--- src/rtl/crc22_frame_seq_pkg.sv ---
// Shared definitions for the CRC-22 (x^22 + x + 1) frame sequencer:
// state encoding, default trailer markers and the 16-bit parallel CRC step.
// Optional feature macro used by the top level: CRCSEQ_WDCNT_EN.
package crc22_frame_seq_pkg;

    typedef enum logic [2:0] {
        ST_IDLE  = 3'd0,
        ST_DATA  = 3'd1,
        ST_WDCNT = 3'd2,
        ST_CRC0  = 3'd3,
        ST_CRC1  = 3'd4
    } seqState_t;

    localparam logic [4:0] DEFAULT_MARKER     = 5'b11010;
    localparam logic [3:0] DEFAULT_WDCNT_MARK = 4'hE;

    // Parallel CRC22_D16 step: data[15] is the first serial bit, so the
    // loop walks the word MSB-first through the serial LFSR.
    function automatic logic [21:0] nextCRC22_D16(input logic [15:0] data,
                                                  input logic [21:0] crc);
        logic [21:0] c;
        logic        fb;
        c = crc;
        for (int i = 15; i >= 0; i--) begin
            fb   = c[21] ^ data[i];
            c    = {c[20:0], 1'b0};
            c[0] = fb;
            c[1] = c[1] ^ fb;
        end
        return c;
    endfunction

endpackage

--- src/rtl/crc22_frame_seq_ce.sv ---
// CRC-22 accumulator with clock enable and a start input that seeds the
// update from zero, so the register can stall under output backpressure.
module crc22_ce
    import crc22_frame_seq_pkg::*;
(
    input  logic        clock,
    input  logic        reset,
    input  logic        enable,
    input  logic        start,
    input  logic [15:0] data,
    output logic [21:0] crc
);

    // Fold one 16-bit word into the CRC when enabled; start restarts from zero.
    always_ff @(posedge clock) begin
        if (reset) begin
            crc <= '0;
        end else if (enable) begin
            crc <= nextCRC22_D16(data, start ? 22'd0 : crc);
        end
    end

endmodule

--- src/rtl/crc22_frame_seq.sv ---
// Frame sequencer: forwards a first/last-delimited 16-bit word stream through
// a one-stage valid/ready register, accumulates CRC-22 over the data words
// and appends two trailer words {MARKER, crc half}.
// Optional feature macro: CRCSEQ_WDCNT_EN adds a {WDCNT_MARK, count} trailer
// word ahead of the CRC words.
module crc22_frame_seq
    import crc22_frame_seq_pkg::*;
#(
    parameter logic [4:0] MARKER     = DEFAULT_MARKER,
    parameter logic [3:0] WDCNT_MARK = DEFAULT_WDCNT_MARK
) (
    input  logic        clock,
    input  logic        reset,
    input  logic [15:0] in_data,
    input  logic        in_first,
    input  logic        in_last,
    input  logic        in_valid,
    output logic        in_ready,
    output logic [15:0] out_data,
    output logic        out_last,
    output logic        out_valid,
    input  logic        out_ready,
    output logic [21:0] crc_out,
    output logic        frame_done,
    output logic        frame_err
);

    seqState_t   state;
    seqState_t   stateNext;
    logic        slotFree;
    logic        acc;
    logic        crcStart;
    logic        framingErr;
    logic [21:0] crc;
    logic        loadEn;
    logic [15:0] loadData;
    logic        loadLast;
    logic        latchCrc;

    assign slotFree   = !out_valid || out_ready;
    assign in_ready   = ((state == ST_IDLE) || (state == ST_DATA)) && slotFree;
    assign acc        = in_valid && in_ready;
    assign crcStart   = (state == ST_IDLE) || in_first;
    assign framingErr = acc && (((state == ST_DATA) && in_first) ||
                                ((state == ST_IDLE) && !in_first));
    assign frame_done = out_valid && out_last && out_ready;

    crc22_ce u_crc (
        .clock  (clock),
        .reset  (reset),
        .enable (acc),
        .start  (crcStart),
        .data   (in_data),
        .crc    (crc)
    );

`ifdef CRCSEQ_WDCNT_EN
    logic [11:0] wordCount;

    // Count data words of the current frame, restarting on a frame start and saturating.
    always_ff @(posedge clock) begin
        if (reset) begin
            wordCount <= '0;
        end else if (acc) begin
            if (crcStart) begin
                wordCount <= 12'd1;
            end else if (wordCount != 12'hFFF) begin
                wordCount <= wordCount + 12'd1;
            end
        end
    end
`else
    logic [3:0] unusedWdcntMark;
    assign unusedWdcntMark = WDCNT_MARK;
`endif

    // State register.
    always_ff @(posedge clock) begin
        if (reset) begin
            state <= ST_IDLE;
        end else begin
            state <= stateNext;
        end
    end

    // Next-state logic and selection of the word to load into the output slot.
    always_comb begin
        stateNext = state;
        loadEn    = 1'b0;
        loadData  = '0;
        loadLast  = 1'b0;
        latchCrc  = 1'b0;
        case (state)
            ST_IDLE, ST_DATA: begin
                if (acc) begin
                    loadEn   = 1'b1;
                    loadData = in_data;
                    if (in_last) begin
`ifdef CRCSEQ_WDCNT_EN
                        stateNext = ST_WDCNT;
`else
                        stateNext = ST_CRC0;
`endif
                    end else begin
                        stateNext = ST_DATA;
                    end
                end
            end
`ifdef CRCSEQ_WDCNT_EN
            ST_WDCNT: begin
                if (slotFree) begin
                    loadEn    = 1'b1;
                    loadData  = {WDCNT_MARK, wordCount};
                    stateNext = ST_CRC0;
                end
            end
`endif
            ST_CRC0: begin
                if (slotFree) begin
                    loadEn    = 1'b1;
                    loadData  = {MARKER, crc[10:0]};
                    stateNext = ST_CRC1;
                end
            end
            ST_CRC1: begin
                if (slotFree) begin
                    loadEn    = 1'b1;
                    loadData  = {MARKER, crc[21:11]};
                    loadLast  = 1'b1;
                    latchCrc  = 1'b1;
                    stateNext = ST_IDLE;
                end
            end
            default: begin
                stateNext = ST_IDLE;
            end
        endcase
    end

    // Output slot: load a new word when free, otherwise drop valid once drained.
    always_ff @(posedge clock) begin
        if (reset) begin
            out_data  <= '0;
            out_last  <= 1'b0;
            out_valid <= 1'b0;
        end else if (loadEn) begin
            out_data  <= loadData;
            out_last  <= loadLast;
            out_valid <= 1'b1;
        end else if (out_ready) begin
            out_valid <= 1'b0;
        end
    end

    // Latch the finished CRC with the last trailer word and register framing-error pulses.
    always_ff @(posedge clock) begin
        if (reset) begin
            crc_out   <= '0;
            frame_err <= 1'b0;
        end else begin
            if (latchCrc) begin
                crc_out <= crc;
            end
            frame_err <= framingErr;
        end
    end

endmodule

--- config.mk ---
export PLATFORM = asap7
export DESIGN_NAME = crc22_frame_seq
export DESIGN_NICKNAME = d
export VERILOG_FILES = /design/src/rtl/crc22_frame_seq_pkg.sv /design/src/rtl/crc22_frame_seq_ce.sv /design/src/rtl/crc22_frame_seq.sv
export SDC_FILE = /design/constraint.sdc
export NUM_CORES = 1
export LEC_CHECK = 0
export BUFFER_PORTS_ARGS = -buffer_cell BUFx2_ASAP7_75t_R
export CAP_MARGIN = 20
export CORE_ASPECT_RATIO = 1.25
export CORE_MARGIN = 1.5
export CORE_UTILIZATION = 58
export CORNER = WC
export DETAILED_ROUTE_END_ITERATION = 8
export HOLD_SLACK_MARGIN = 6.0
export PLACE_DENSITY = 0.8
export SYNTH_ARGS = -nofsm -noshare
export SYNTH_HDL_FRONTEND = slang
export SYNTH_SLANG_ARGS = --single-unit
--- constraint.sdc ---
# times in ps, capacitances in fF
create_clock -name clock -period 490 [get_ports clock]
set_input_delay 49 -clock clock [delete_from_list [all_inputs] [get_ports clock]]
set_output_delay 49 -clock clock [all_outputs]
set_load 1 [all_outputs]
--- asap7_excerpts/config.mk ---
# From asap7/config.mk (excerpt)
# A value set with ?= is a default, which the design's own settings replace.
export DONT_USE_CELLS          = *x1p*_ASAP7* *xp*_ASAP7*
export DONT_USE_CELLS          += SDF* ICG*
export PLACE_DENSITY ?= 0.60
export MIN_ROUTING_LAYER       ?= M2
export MIN_CLK_ROUTING_LAYER   ?= M4
export MAX_ROUTING_LAYER       ?= M7
--- asap7_excerpts/tech.lef ---
# From asap7/lef/asap7_tech_1x_201209.lef (excerpt)
LAYER M2
  TYPE ROUTING ;
  DIRECTION HORIZONTAL ;
  WIDTH 0.018 ;
  PITCH 0.045 0.036 ;
END M2
LAYER M3
  TYPE ROUTING ;
  DIRECTION VERTICAL ;
  PITCH 0.036 ;
  WIDTH 0.018 ;
END M3
LAYER M4
  TYPE ROUTING ;
  DIRECTION HORIZONTAL ;
  PITCH 0.048 ;
  WIDTH 0.024 ;
END M4
LAYER M5
  TYPE ROUTING ;
  DIRECTION VERTICAL ;
  PITCH 0.048 ;
  WIDTH 0.024 ;
END M5
LAYER M6
  TYPE ROUTING ;
  DIRECTION HORIZONTAL ;
  PITCH 0.064 ;
  WIDTH 0.032 ;
END M6
LAYER M7
  TYPE ROUTING ;
  DIRECTION VERTICAL ;
  PITCH 0.064 ;
  WIDTH 0.032 ;
  TYPE ROUTING ;
  DIRECTION VERTICAL ;
END M7
# From asap7/lef/asap7sc7p5t_28_R_1x_220121a.lef (excerpt)
SITE asap7sc7p5t
  CLASS CORE ;
  SIZE 0.054 BY 0.270 ;
END asap7sc7p5t
--- asap7_excerpts/setRC.tcl ---
# From asap7/setRC.tcl (excerpt)
# Resistance in kohm and capacitance in fF, per um of wire. Final timing uses extracted values instead.
set_layer_rc -layer M2 -resistance 4.62311E-02 -capacitance 1.84542E-01
set_layer_rc -layer M3 -resistance 3.63251E-02 -capacitance 1.53955E-01
set_layer_rc -layer M4 -resistance 2.03083E-02 -capacitance 1.89434E-01
set_layer_rc -layer M5 -resistance 1.93005E-02 -capacitance 1.71593E-01
set_layer_rc -layer M6 -resistance 1.18619E-02 -capacitance 1.76146E-01
set_layer_rc -layer M7 -resistance 1.25311E-02 -capacitance 1.47030E-01
set_wire_rc -signal -resistance 3.23151E-02 -capacitance 1.73323E-01
set_wire_rc -clock -resistance 5.13971E-02 -capacitance 1.44549E-01
--- asap7_excerpts/cells.lib ---
/* Parts of the Liberty data used for synthesis and timing (excerpt, values as in the source). It
   holds, for a selection of cell families, the type with the most total area after synthesis (run
   1). Some cells of the worst setup path after synthesis (run 1) are included. Some of that path's
   arcs have their delay table, in full. The other tables are samples, cut to their first index
   points. Units and nominal conditions, the same in each file, are given once. Everything else is
   left out. */
/* asap7/lib/NLDM/asap7sc7p5t_AO_RVT_SS_nldm_211120.lib.gz */
library (asap7sc7p5t_AO_RVT_SS_nldm_211120) {
  delay_model : table_lookup;
  capacitive_load_unit (1,ff);
  leakage_power_unit : "1pW";
  time_unit : "1ps";
  voltage_unit : "1V";
  nom_temperature : 100;
  nom_voltage : 0.63;
  operating_conditions (PVT_0P63V_100C) {
    process : 1;
    temperature : 100;
    voltage : 0.63;
  }
  lu_table_template (delay_template_7x7_x1) {
    variable_1 : input_net_transition;
    variable_2 : total_output_net_capacitance;
  }
  cell (AOI211x1_ASAP7_75t_R) {
    area : 0.17496;
    leakage_power () {
      value : 1473.67;
    }
    pin (Y) {
      direction : output;
      function : "(!A1 * !B * !C) + (!A2 * !B * !C)";
      max_capacitance : 46.08;
    }
    pin (A1) {
      direction : input;
      capacitance : 0.760731;
    }
    pin (A2) {
      direction : input;
      capacitance : 0.842862;
    }
    pin (B) {
      direction : input;
      capacitance : 0.820116;
    }
    pin (C) {
      direction : input;
      capacitance : 0.904409;
    }
  }
  cell (AOI21x1_ASAP7_75t_R) {
    area : 0.11664;
    pin (Y) {
      direction : output;
      function : "(!A1 * !B) + (!A2 * !B)";
      max_capacitance : 23.04;
      timing () {
        related_pin : "A1";
        timing_sense : negative_unate;
        timing_type : combinational;
        cell_rise (delay_template_7x7_x1) {
          index_1 ("5, 10, 20, 40, 80, 160, 320");
          index_2 ("0.36, 0.72, 1.44, 2.88, 5.76, 11.52, 23.04");
          values ( \
            "12.0445, 14.5027, 19.2358, 28.4941, 46.7844, 83.2488, 156.093", \
            "13.2334, 15.7095, 20.5111, 29.8034, 48.1686, 84.6802, 157.545", \
            "15.4834, 18.0804, 22.9073, 32.2839, 50.7573, 87.3244, 160.186", \
            "18.338, 21.5428, 27.2015, 37.0366, 55.6323, 92.2663, 165.26", \
            "22.2582, 26.2221, 33.3225, 45.2268, 65.6688, 102.351, 175.213", \
            "27.0795, 32.3916, 41.392, 56.5063, 81.243, 122.279, 195.439", \
            "33.5849, 40.2557, 51.9397, 71.538, 102.862, 152.812, 235.795" \
          );
        }
      }
    }
    pin (A1) {
      direction : input;
      capacitance : 1.02945;
    }
    pin (A2) {
      direction : input;
      capacitance : 0.885352;
    }
    pin (B) {
      direction : input;
      capacitance : 1.06635;
    }
  }
}
/* asap7/lib/NLDM/asap7sc7p5t_INVBUF_RVT_SS_nldm_220122.lib.gz */
library (asap7sc7p5t_INVBUF_RVT_SS_nldm_211120) {
  cell (BUFx2_ASAP7_75t_R) {
    area : 0.0729;
    leakage_power () {
      value : 1885.9;
    }
    pin (Y) {
      direction : output;
      function : "A";
      max_capacitance : 92.16;
    }
    pin (A) {
      direction : input;
      capacitance : 0.5065;
    }
  }
}
/* asap7/lib/NLDM/asap7sc7p5t_OA_RVT_SS_nldm_211120.lib.gz */
library (asap7sc7p5t_OA_RVT_SS_nldm_211120) {
  cell (OA211x2_ASAP7_75t_R) {
    area : 0.11664;
    leakage_power () {
      value : 2244.72;
    }
    pin (Y) {
      direction : output;
      function : "(A1 * B * C) + (A2 * B * C)";
      max_capacitance : 92.16;
    }
    pin (A1) {
      direction : input;
      capacitance : 0.452518;
    }
    pin (A2) {
      direction : input;
      capacitance : 0.481403;
    }
    pin (B) {
      direction : input;
      capacitance : 0.364942;
    }
    pin (C) {
      direction : input;
      capacitance : 0.375156;
    }
  }
}
/* asap7/lib/NLDM/asap7sc7p5t_SEQ_RVT_SS_nldm_220123.lib */
library (asap7sc7p5t_SEQ_RVT_SS_nldm_220123) {
  lu_table_template (delay_template_7x7) {
    variable_1 : input_net_transition;
    variable_2 : total_output_net_capacitance;
  }
  power_lut_template (passive_power_template_7x1) {
    variable_1 : input_transition_time;
  }
  cell (DFFHQNx1_ASAP7_75t_R) {
    area : 0.2916;
    leakage_power () {
      value : 3148.24;
    }
    pin (QN) {
      direction : output;
      function : "IQN";
      max_capacitance : 46.08;
      timing () {
        related_pin : "CLK";
        timing_sense : non_unate;
        timing_type : rising_edge;
        cell_fall (delay_template_7x7) {
          index_1 ("5, 10, 20, 40, 80, 160, 320");
          index_2 ("0.72, 1.44, 2.88, 5.76, 11.52, 23.04, 46.08");
          values ( \
            "68.9433, 77.2515, 90.3294, 109.369, 140.568, 197.644, 309.42", \
            "70.7562, 79.0601, 92.1511, 111.196, 142.39, 199.458, 311.233", \
            "74.375, 82.6789, 95.7604, 114.813, 145.952, 203.077, 314.854", \
            "81.2066, 89.5065, 102.591, 121.647, 152.842, 209.916, 321.694", \
            "91.8459, 100.137, 113.216, 132.27, 163.476, 220.554, 332.333", \
            "106.723, 115.02, 128.135, 147.19, 178.431, 235.508, 347.295", \
            "127.73, 135.986, 149.019, 168.13, 199.333, 256.593, 368.331" \
          );
        }
      }
    }
    pin (CLK) {
      direction : input;
      capacitance : 0.446638;
      internal_power () {
        when : "(!D * !QN)";
        fall_power (passive_power_template_7x1) {
          index_1 ("5, 10");
          values ( \
            "0.451302, 0.449199" \
          );
        }
      }
    }
    pin (D) {
      direction : input;
      capacitance : 0.524726;
    }
    ff (IQN,IQNN) {
      clocked_on : "CLK";
      next_state : "!D";
    }
  }
}
/* asap7/lib/NLDM/asap7sc7p5t_SIMPLE_RVT_SS_nldm_211120.lib.gz */
library (asap7sc7p5t_SIMPLE_RVT_SS_nldm_211120) {
  lu_table_template (delay_template_7x7_x1) {
    variable_1 : input_net_transition;
    variable_2 : total_output_net_capacitance;
  }
  cell (AND2x2_ASAP7_75t_R) {
    area : 0.08748;
    pin (Y) {
      direction : output;
      function : "(A * B)";
      max_capacitance : 92.16;
      timing () {
        related_pin : "B";
        timing_sense : positive_unate;
        timing_type : combinational;
        cell_fall (delay_template_7x7_x1) {
          index_1 ("5, 10, 20, 40, 80, 160, 320");
          index_2 ("1.44, 2.88, 5.76, 11.52, 23.04, 46.08, 92.16");
          values ( \
            "28.4799, 33.1928, 41.1152, 55.6228, 83.7529, 139.663, 251.243", \
            "30.1334, 34.8366, 42.7967, 57.3146, 85.4659, 141.352, 252.937", \
            "33.7086, 38.4094, 46.3877, 60.9097, 89.1309, 145.002, 256.54", \
            "40.9098, 45.5245, 53.4123, 67.8477, 96.0312, 151.862, 263.44", \
            "52.0512, 57.0897, 65.2995, 79.9126, 107.983, 163.351, 274.894", \
            "67.3305, 72.7524, 81.4372, 96.4364, 124.595, 180.207, 290.629", \
            "87.5312, 93.6967, 103.125, 118.586, 147.11, 203.057, 314.595" \
          );
        }
      }
    }
    pin (A) {
      direction : input;
      capacitance : 0.447496;
    }
    pin (B) {
      direction : input;
      capacitance : 0.490388;
    }
  }
  cell (AND4x1_ASAP7_75t_R) {
    area : 0.10206;
    leakage_power () {
      value : 1383.4;
    }
    pin (Y) {
      direction : output;
      function : "(A * B * C * D)";
      max_capacitance : 46.08;
    }
    pin (A) {
      direction : input;
      capacitance : 0.553061;
    }
    pin (B) {
      direction : input;
      capacitance : 0.510941;
    }
    pin (C) {
      direction : input;
      capacitance : 0.507309;
    }
    pin (D) {
      direction : input;
      capacitance : 0.526481;
    }
  }
}
## Cells and area after synthesis (run 1), for the excerpt's cell types

Cells by type:

| cell | count | area (µm²) |
|---|---|---|
| DFFHQNx1 | 66 | 19.246 |
| AOI211x1 | 26 | 4.549 |
| AND4x1 | 34 | 3.470 |
| AOI21x1 | 24 | 2.799 |
| OA211x2 | 24 | 2.799 |
| BUFx2 | 38 | 2.770 |
| AND2x2 | 3 | 0.262 |
| other types (20) | 221 | 21.520 |
| all cells | 436 | 57.416 |

## Slew, load and delay along the worst setup path after synthesis (run 1)

OpenSTA, ideal clock, no wires.

| start of the path | value |
|---|---|
| path type | register -> register |
| clock arrival at the launching flip-flop | 0.0 ps |

Arcs:

| cell | timing arc | edge in and out | input slew (ps) | load (fF) | arc delay (ps) | output arrival (ps) |
|---|---|---|---|---|---|---|
| DFFHQNx1 | CLK to QN | rise to fall | 0.0 | 3.99 | 95.8 | 95.8 |
| OA211x2 | C to Y | fall to fall | 65.2 | 2.95 | 83.6 | 179.4 |
| AND2x2 | B to Y | fall to fall | 32.4 | 1.99 | 40.0 | 219.4 |
| BUFx3 | A to Y | fall to fall | 18.2 | 7.61 | 41.7 | 261.1 |
| BUFx2 | A to Y | fall to fall | 32.3 | 10.29 | 61.2 | 322.2 |
| AOI21x1 | A1 to Y | fall to rise | 57.4 | 0.52 | 21.7 | 343.9 |

| at the end point | value |
|---|---|
| data arrival time | 343.9 ps |
| data required time | 460.1 ps |
| slack | 116.2 ps |

==> results_dict.tcl, run 1 <==
set metrics [dict create \
    finalWirelength_mm 1.265 \
    synth_cell_type_count 27 \
    synthTopCellsByCount "DFFHQNx1 (66), INVx1 (58), BUFx2 (38), AND4x1 (34), NAND2x1 (27)" \
    hpwl_um 946.4 \
    outcome "finished clean" \
    power_leakage_nw 711.6 \
    yosys.area.top_type "DFFHQNx1" \
    crit_type "reg -> reg" \
    p_int_mw 0.2143 \
    drc 0 \
    die_h_um 14.12 \
    htreeDepth 3 \
    vias_per_cell 7.551 \
    grt_pass1_wl_mm 1.952 \
    synth-async-reset-ratio_pct 0 \
    r2r_start "state[1]" \
    vdd_drop_max_mv 1.861 \
    synth_seq_cells 66 \
    die-area_um2 168.1 \
    gr-total-overflow 0 \
    max_slew.worst_pin.slew_ps 274.0 \
    gp_congestion 0.5747 \
    switching_share_pct 28.94 \
    required_ps 552 \
    grt_usage_pct 9.324 \
    synth_top_area_share_pct 33.52 \
    synth_cells 436 \
    vias 4183 \
    first_pass_iters 4 \
    place_ws_ps 68.36 \
    dieWidth_um 11.90 \
    whs_ps 17.40 \
    arrival_ps 498 \
    whs_path_depth 3 \
    period_minus_slack_ps 436.3 \
    synthToLayoutAreaGrowth_pct 8.380 \
    tritoncts "done" \
    clockBufferDepth 2 \
    wire_per_inst_um 2.283 \
    hp-start "in_last" \
    hold_viol 0 \
    fin_tns_setup_ps 0 \
    root_buffer "BUFx4" \
    clock_latency_ps 91 \
    rsz0062_at_grt "no" \
    p_sw_mw 0.08754 \
    p_clk_share_pct 29.3 \
    ys_seq_area_share_pct 33.52 \
    grt_max_degree 42 \
    p_comb_share_pct 22.4 \
    drv_cap 0 \
    whs_endpoint "state[1]" \
    drv_slew 0 \
    nets 493 \
    cts_buffers 9 \
    p_per_area_nw_per_um2 4862 \
    drtAntennaViolNets 0 \
    synth_area_um2 57.42 \
    ff2ff_path_depth 6 \
    worst_hold_path_type "in -> reg" \
    yosysMostFrequentCell "DFFHQNx1" \
    r2r_slack_ps 54 \
    num_rows 40 \
    io_pins 65 \
    rr_endpoint "out_data[10]" \
    cp-end-kind "flop" \
    yosysWarnings 1 \
    worst_slack_ps 53.67 \
    grt_pass1_vias 3823 \
    core_um2 95.64 \
    ys_top_cells_by_area "DFFHQNx1 (34%), AOI211x1 (7.9%), AND4x1 (6.0%)" \
    clock-skew-final_ps 5.764 \
    start_util_pct 60.03 \
    relSlewSlack_pct 14.38 \
    clk_pin_slew_ps 31 \
    max_freq_mhz 2292 \
    antenna_cells 0 \
    seqPwrFrac_pct 48.3 \
    synthesis.nets 458 \
    cts_resized 0 \
    start_kind "flop" \
    fin_crit_sh_pct 89.05 \
    synth_area_per_cell_um2 0.1317 \
    portBuffers 64 \
    setup_violations 0 \
    drive_above_1_share_pct 36.92 \
    worst-path-max-fanout 25 \
    cts_sinks 66 \
    synthFlopType "DFFHQNx1" \
    drt_iter0_markers 103 \
]
[critical path, stage by stage (launching register included)]
cell and delay [ps]:
DFFHQNx1 110, BUFx2 84, NAND2x1 24, OR3x1 47, BUFx3 55, OA222x2 61, AOI211x1 24
[layout by cell type, fill, tap and decap left out]
master	netlist	final
NOR2x1	2	2
DFFHQNx1	66	66
AND3x1	4	4
AO32x1	1	1
BUFx2	38	80
OA222x2	11	11
AOI21x1	24	24
INVx3	0	1
AND4x1	34	34
NOR3x1	16	16
BUFx4f	2	2
AOI211x1	26	26
INVx1	58	58
AO21x1	25	25
AND5x1	1	1
XOR2x2	1	1
BUFx10	0	2
XNOR2x2	15	15
BUFx4	0	9
AND2x2	3	3
NAND2x1	27	27
OR2x6	1	1
BUFx3	9	3
OR4x1	2	2
OR3x1	8	8
OAI21x1	4	4
OA21x2	21	21
NAND3x1	1	1
BUFx6f	12	2
OA211x2	24	24
[timing repair]
item,4_1_cts,5_1_grt
hold buffers,3,0
setup buffers,0,0
hold endpoints to repair,3,0
[per-layer routing]
layer / vias up / wire (µm) / global-route usage, %
M1: 1585 / - / -
M2: 2186 / 414 / 18.93
M3: 338 / 649 / 19.49
M4: 70 / 125 / 2.334
M5: 2 / 70 / 4.365
M6: 2 / 1 / 0.1129
M7: - / 4 / 0.2761
[metrics by stage]
step                cell area, µm²  utilization (%)  std cells  power (mW)
finish                       62.23            65.06        554      0.3025
global placement             60.38            63.13        537      0.2169
global route                 62.23            65.06        554      0.3103
detailed placement           60.38            63.13        537      0.2179
floorplan                    57.42                -        436      0.2040
CTS                          62.23            65.06        554      0.3025
[cell type report]
cell class,count,area (µm²)
Timing Repair Buffer,85,6.386
Inverter,58,2.537
Multi-Input combinational cell,251,30.09
Clock buffer,13,1.560
Clock inverter,1,0.07290
Sequential cell,66,19.25
Tap cell,80,2.333
Fill cell,528,33.42
[cells by family (layout without fill, tap and decap cells)]
kind of cell,Yosys count,in the layout,synth area share (%)
xor+xnor,16,16,4.469
flops,66,66,33.52
buf+inv,119,157,14.07
compound gates,136,136,29.58
simple gates,99,99,18.36
[power by group through the flow]
stage,registers (mW),logic (mW),clock network [mW]
after floorplan,0.147,0.0565,0
final,0.146,0.0679,0.0886
after global placement,0.150,0.0665,0
after global routing,0.146,0.0710,0.0930
after CTS,0.146,0.0678,0.0888
after detailed placement,0.151,0.0673,0
[flip-flops by register name, summed over array words and instances (netlist names)]
| name | cells |
|---|---|
| out_valid | 1 |
| out_data | 16 |
| state | 3 |
| crc_out | 22 |
| frame_err | 1 |
| out_last | 1 |
| u_crc.crc | 22 |
[worst max-delay path by stage]
stage               depth (start not counted)             to  slack (ps)  startpoint
global route                                6    out_data[5]          42    state[1]
global placement                            6    out_data[8]          74    state[1]
CTS                                         3       in_ready          58    state[1]
floorplan                                   5  u_crc.crc[10]         116    state[1]
finish                                      6   out_data[10]          54    state[1]
detailed placement                          6    out_data[5]          68    state[1]
Power figures use the tool's default switching activity.
==> inputs of run 2 (changes only) <==
--- a/config.mk
+++ b/config.mk
@@ -12,6 +12,7 @@
 export CORE_UTILIZATION = 58
 export CORNER = WC
 export DETAILED_ROUTE_END_ITERATION = 8
+export GPL_TIMING_DRIVEN = 0
 export HOLD_SLACK_MARGIN = 6.0
 export PLACE_DENSITY = 0.8
 export SYNTH_ARGS = -nofsm -noshare
==> run 2 against run 1 <==
  * Final cell count rose by 7.6%
  * Clock power rose by 15%
  * First-iteration DRC count rose by 18%
  * Cell area rose by 6.8%
  * Setup slack got worse by 7.1 ps
  * Critical path type is now reg -> out
  * Sequential cell count did not move
  * Core utilization rose by 4.4 points
  * Power rose by 5.5%
  * Critical endpoint is now in_ready
  * Non-clock buffer count rose by 41
  * Register-to-register slack improved by 16 ps
  * Critical path depth fell by 3
==> results_dict.tcl, run 2 (synthesis gave the netlist of run 1 again) <==
set metrics [dict create \
    final_core_util_pct 69.50 \
    drv_cap 0 \
    place_ws_ps 82.14 \
    wl_m3_um 674 \
    layout_commonest_cell "BUFx2" \
    max_freq_mhz 2255 \
    synthToLayoutAreaGrowth_pct 15.77 \
    multi_input_area_um2 30.09 \
    period_minus_slack_ps 443.4 \
    nets 534 \
    grt_max_degree 11 \
    drt_iter0_markers 122 \
    vias_per_cell 7.443 \
    hold_viol 0 \
    slowest_stage "DFFHQNx1" \
    vdd_drop_max_mv 1.754 \
    top_regs "crc_out x22, u_crc.crc x22, out_data x16" \
    tritoncts "done" \
    hpwl_mm 1.029 \
    rsz0062_at_grt "no" \
    arrival_ps 394 \
    p_per_area_nw_per_um2 4801 \
    clock_latency_ps 92 \
    required_ps 441 \
    seqCellArea_um2 19.25 \
    layout_common_cells "BUFx2 (106), DFFHQNx1 (66), INVx1 (58), AND4x1 (34), NAND2x1 (27)" \
    wl_m2_um 455 \
    setup_violations 0 \
    relSlewSlack_pct 54.82 \
    gp_congestion 0.5948 \
    worst-path-max-fanout 10 \
    fin_crit_sh_pct 90.49 \
    start_util_pct 60.03 \
    root_buffer "BUFx4" \
    fin_tns_setup_ps 0 \
    max_slew.worst_pin.slew_ps 144.6 \
    first_pass_iters 4 \
    cts_resized 0 \
    drv_slew 0 \
    postPlaceCellArea_um2 64.27 \
    clk_pin_slew_ps 30 \
    drc 0 \
    drtAntennaViolNets 0 \
    start_kind "flop" \
    vias 4436 \
    power.total_mw 0.3191 \
    die-area_um2 168.1 \
    critPathMostFrequentCell "BUFx2" \
    clock-skew-final_ps 7.073 \
    design_area_um2 66.47 \
    htreeDepth 3 \
    antenna_cells 0 \
    io_pins 65 \
    dieWidth_um 11.90 \
    m4WireLength_um 117 \
    grt_usage_pct 9.544 \
    num_rows 40 \
    crit_chain "OA211x2 > BUFx2 > BUFx2" \
    grt_pass1_vias 4039 \
    worst_slack_ps 46.58 \
    outcome "finished clean" \
    clockBufferDepth 2 \
    core_um2 95.64 \
    drive_above_1_share_pct 42.05 \
    critPathMaxStageDelay_ps 114 \
    grt_pass1_wl_mm 2.009 \
    cp-end-kind "output port" \
    gr-total-overflow 0 \
    die_h_um 14.12 \
    power_leakage_nw 845.3 \
    cts_buffers 9 \
    finalWirelength_mm 1.296 \
    wire_per_inst_um 2.174 \
    crit_type "reg -> out" \
    fillers 534 \
    cts_sinks 66 \
    portBuffers 62 \
    worst_hold_path_type "in -> reg" \
]
[run 2: changes by cell type in the layout (fill, tap and decap cells not counted)]
cell    previous run  this run
BUFx24             0         1
BUFx6f             2        12
INVx3              1         0
BUFx2             80       106
BUFx3              3         9
[run 2: final cells by class]
| class | count | area share, % |
|---|---|---|
| Multi-Input combinational cell | 251 | 45.27 |
| Sequential cell | 66 | 28.95 |
| Buffer | 61 | 8.335 |
| Timing Repair Buffer | 65 | 7.129 |
| Inverter | 58 | 3.817 |
| Tap cell | 80 | 3.510 |
| Clock buffer | 15 | 2.983 |
[run 2: worst max-delay path: cells and delay by family, from the launching register on]
family	cells	cell delay, ps
AOI/OAI and AO/OA	1	93
DFF	1	114
buffers and inverters	2	94
[run 2: through the flow]
stage	std cells	hold slack (ps)
finish	596	15.50
global route	596	11.90
CTS	596	12.08
detailed placement	578	99.91
global placement	578	98.87
floorplan	436	60.92
[run 2: where the power goes]
part           switching [mW]  total (mW)  internal [mW]
logic                  0.0359      0.0714         0.0349
clock network          0.0427       0.102         0.0597
registers             0.00932       0.145          0.136
total                  0.0878       0.319          0.230
[run 2: repair_timing]
item,CTS,global route
hold buffers,3,0
hold endpoints to repair,3,0
setup buffers,0,0
[run 2: path summary, 6_finish.rpt]
kind	to	slack, ps	start	cells past startpoint
hold reg to reg	out_data[9]	99	out_data[9]	2
hold / removal	u_crc.crc[2]	15	reset	3
setup / recovery	in_ready	47	state[1]	3
setup reg to reg	u_crc.crc[14]	70	state[1]	5
[run 2: layer usage]
metal  up-vias  GRT usage [%]  share of wire (%)
M7           -              0                  0
M6           0              0                  0
M5           0          3.188                3.7
M4          59          2.456                9.0
M3         302          20.84                 52
M2        2407          19.65                 35
M1        1668              -                  -
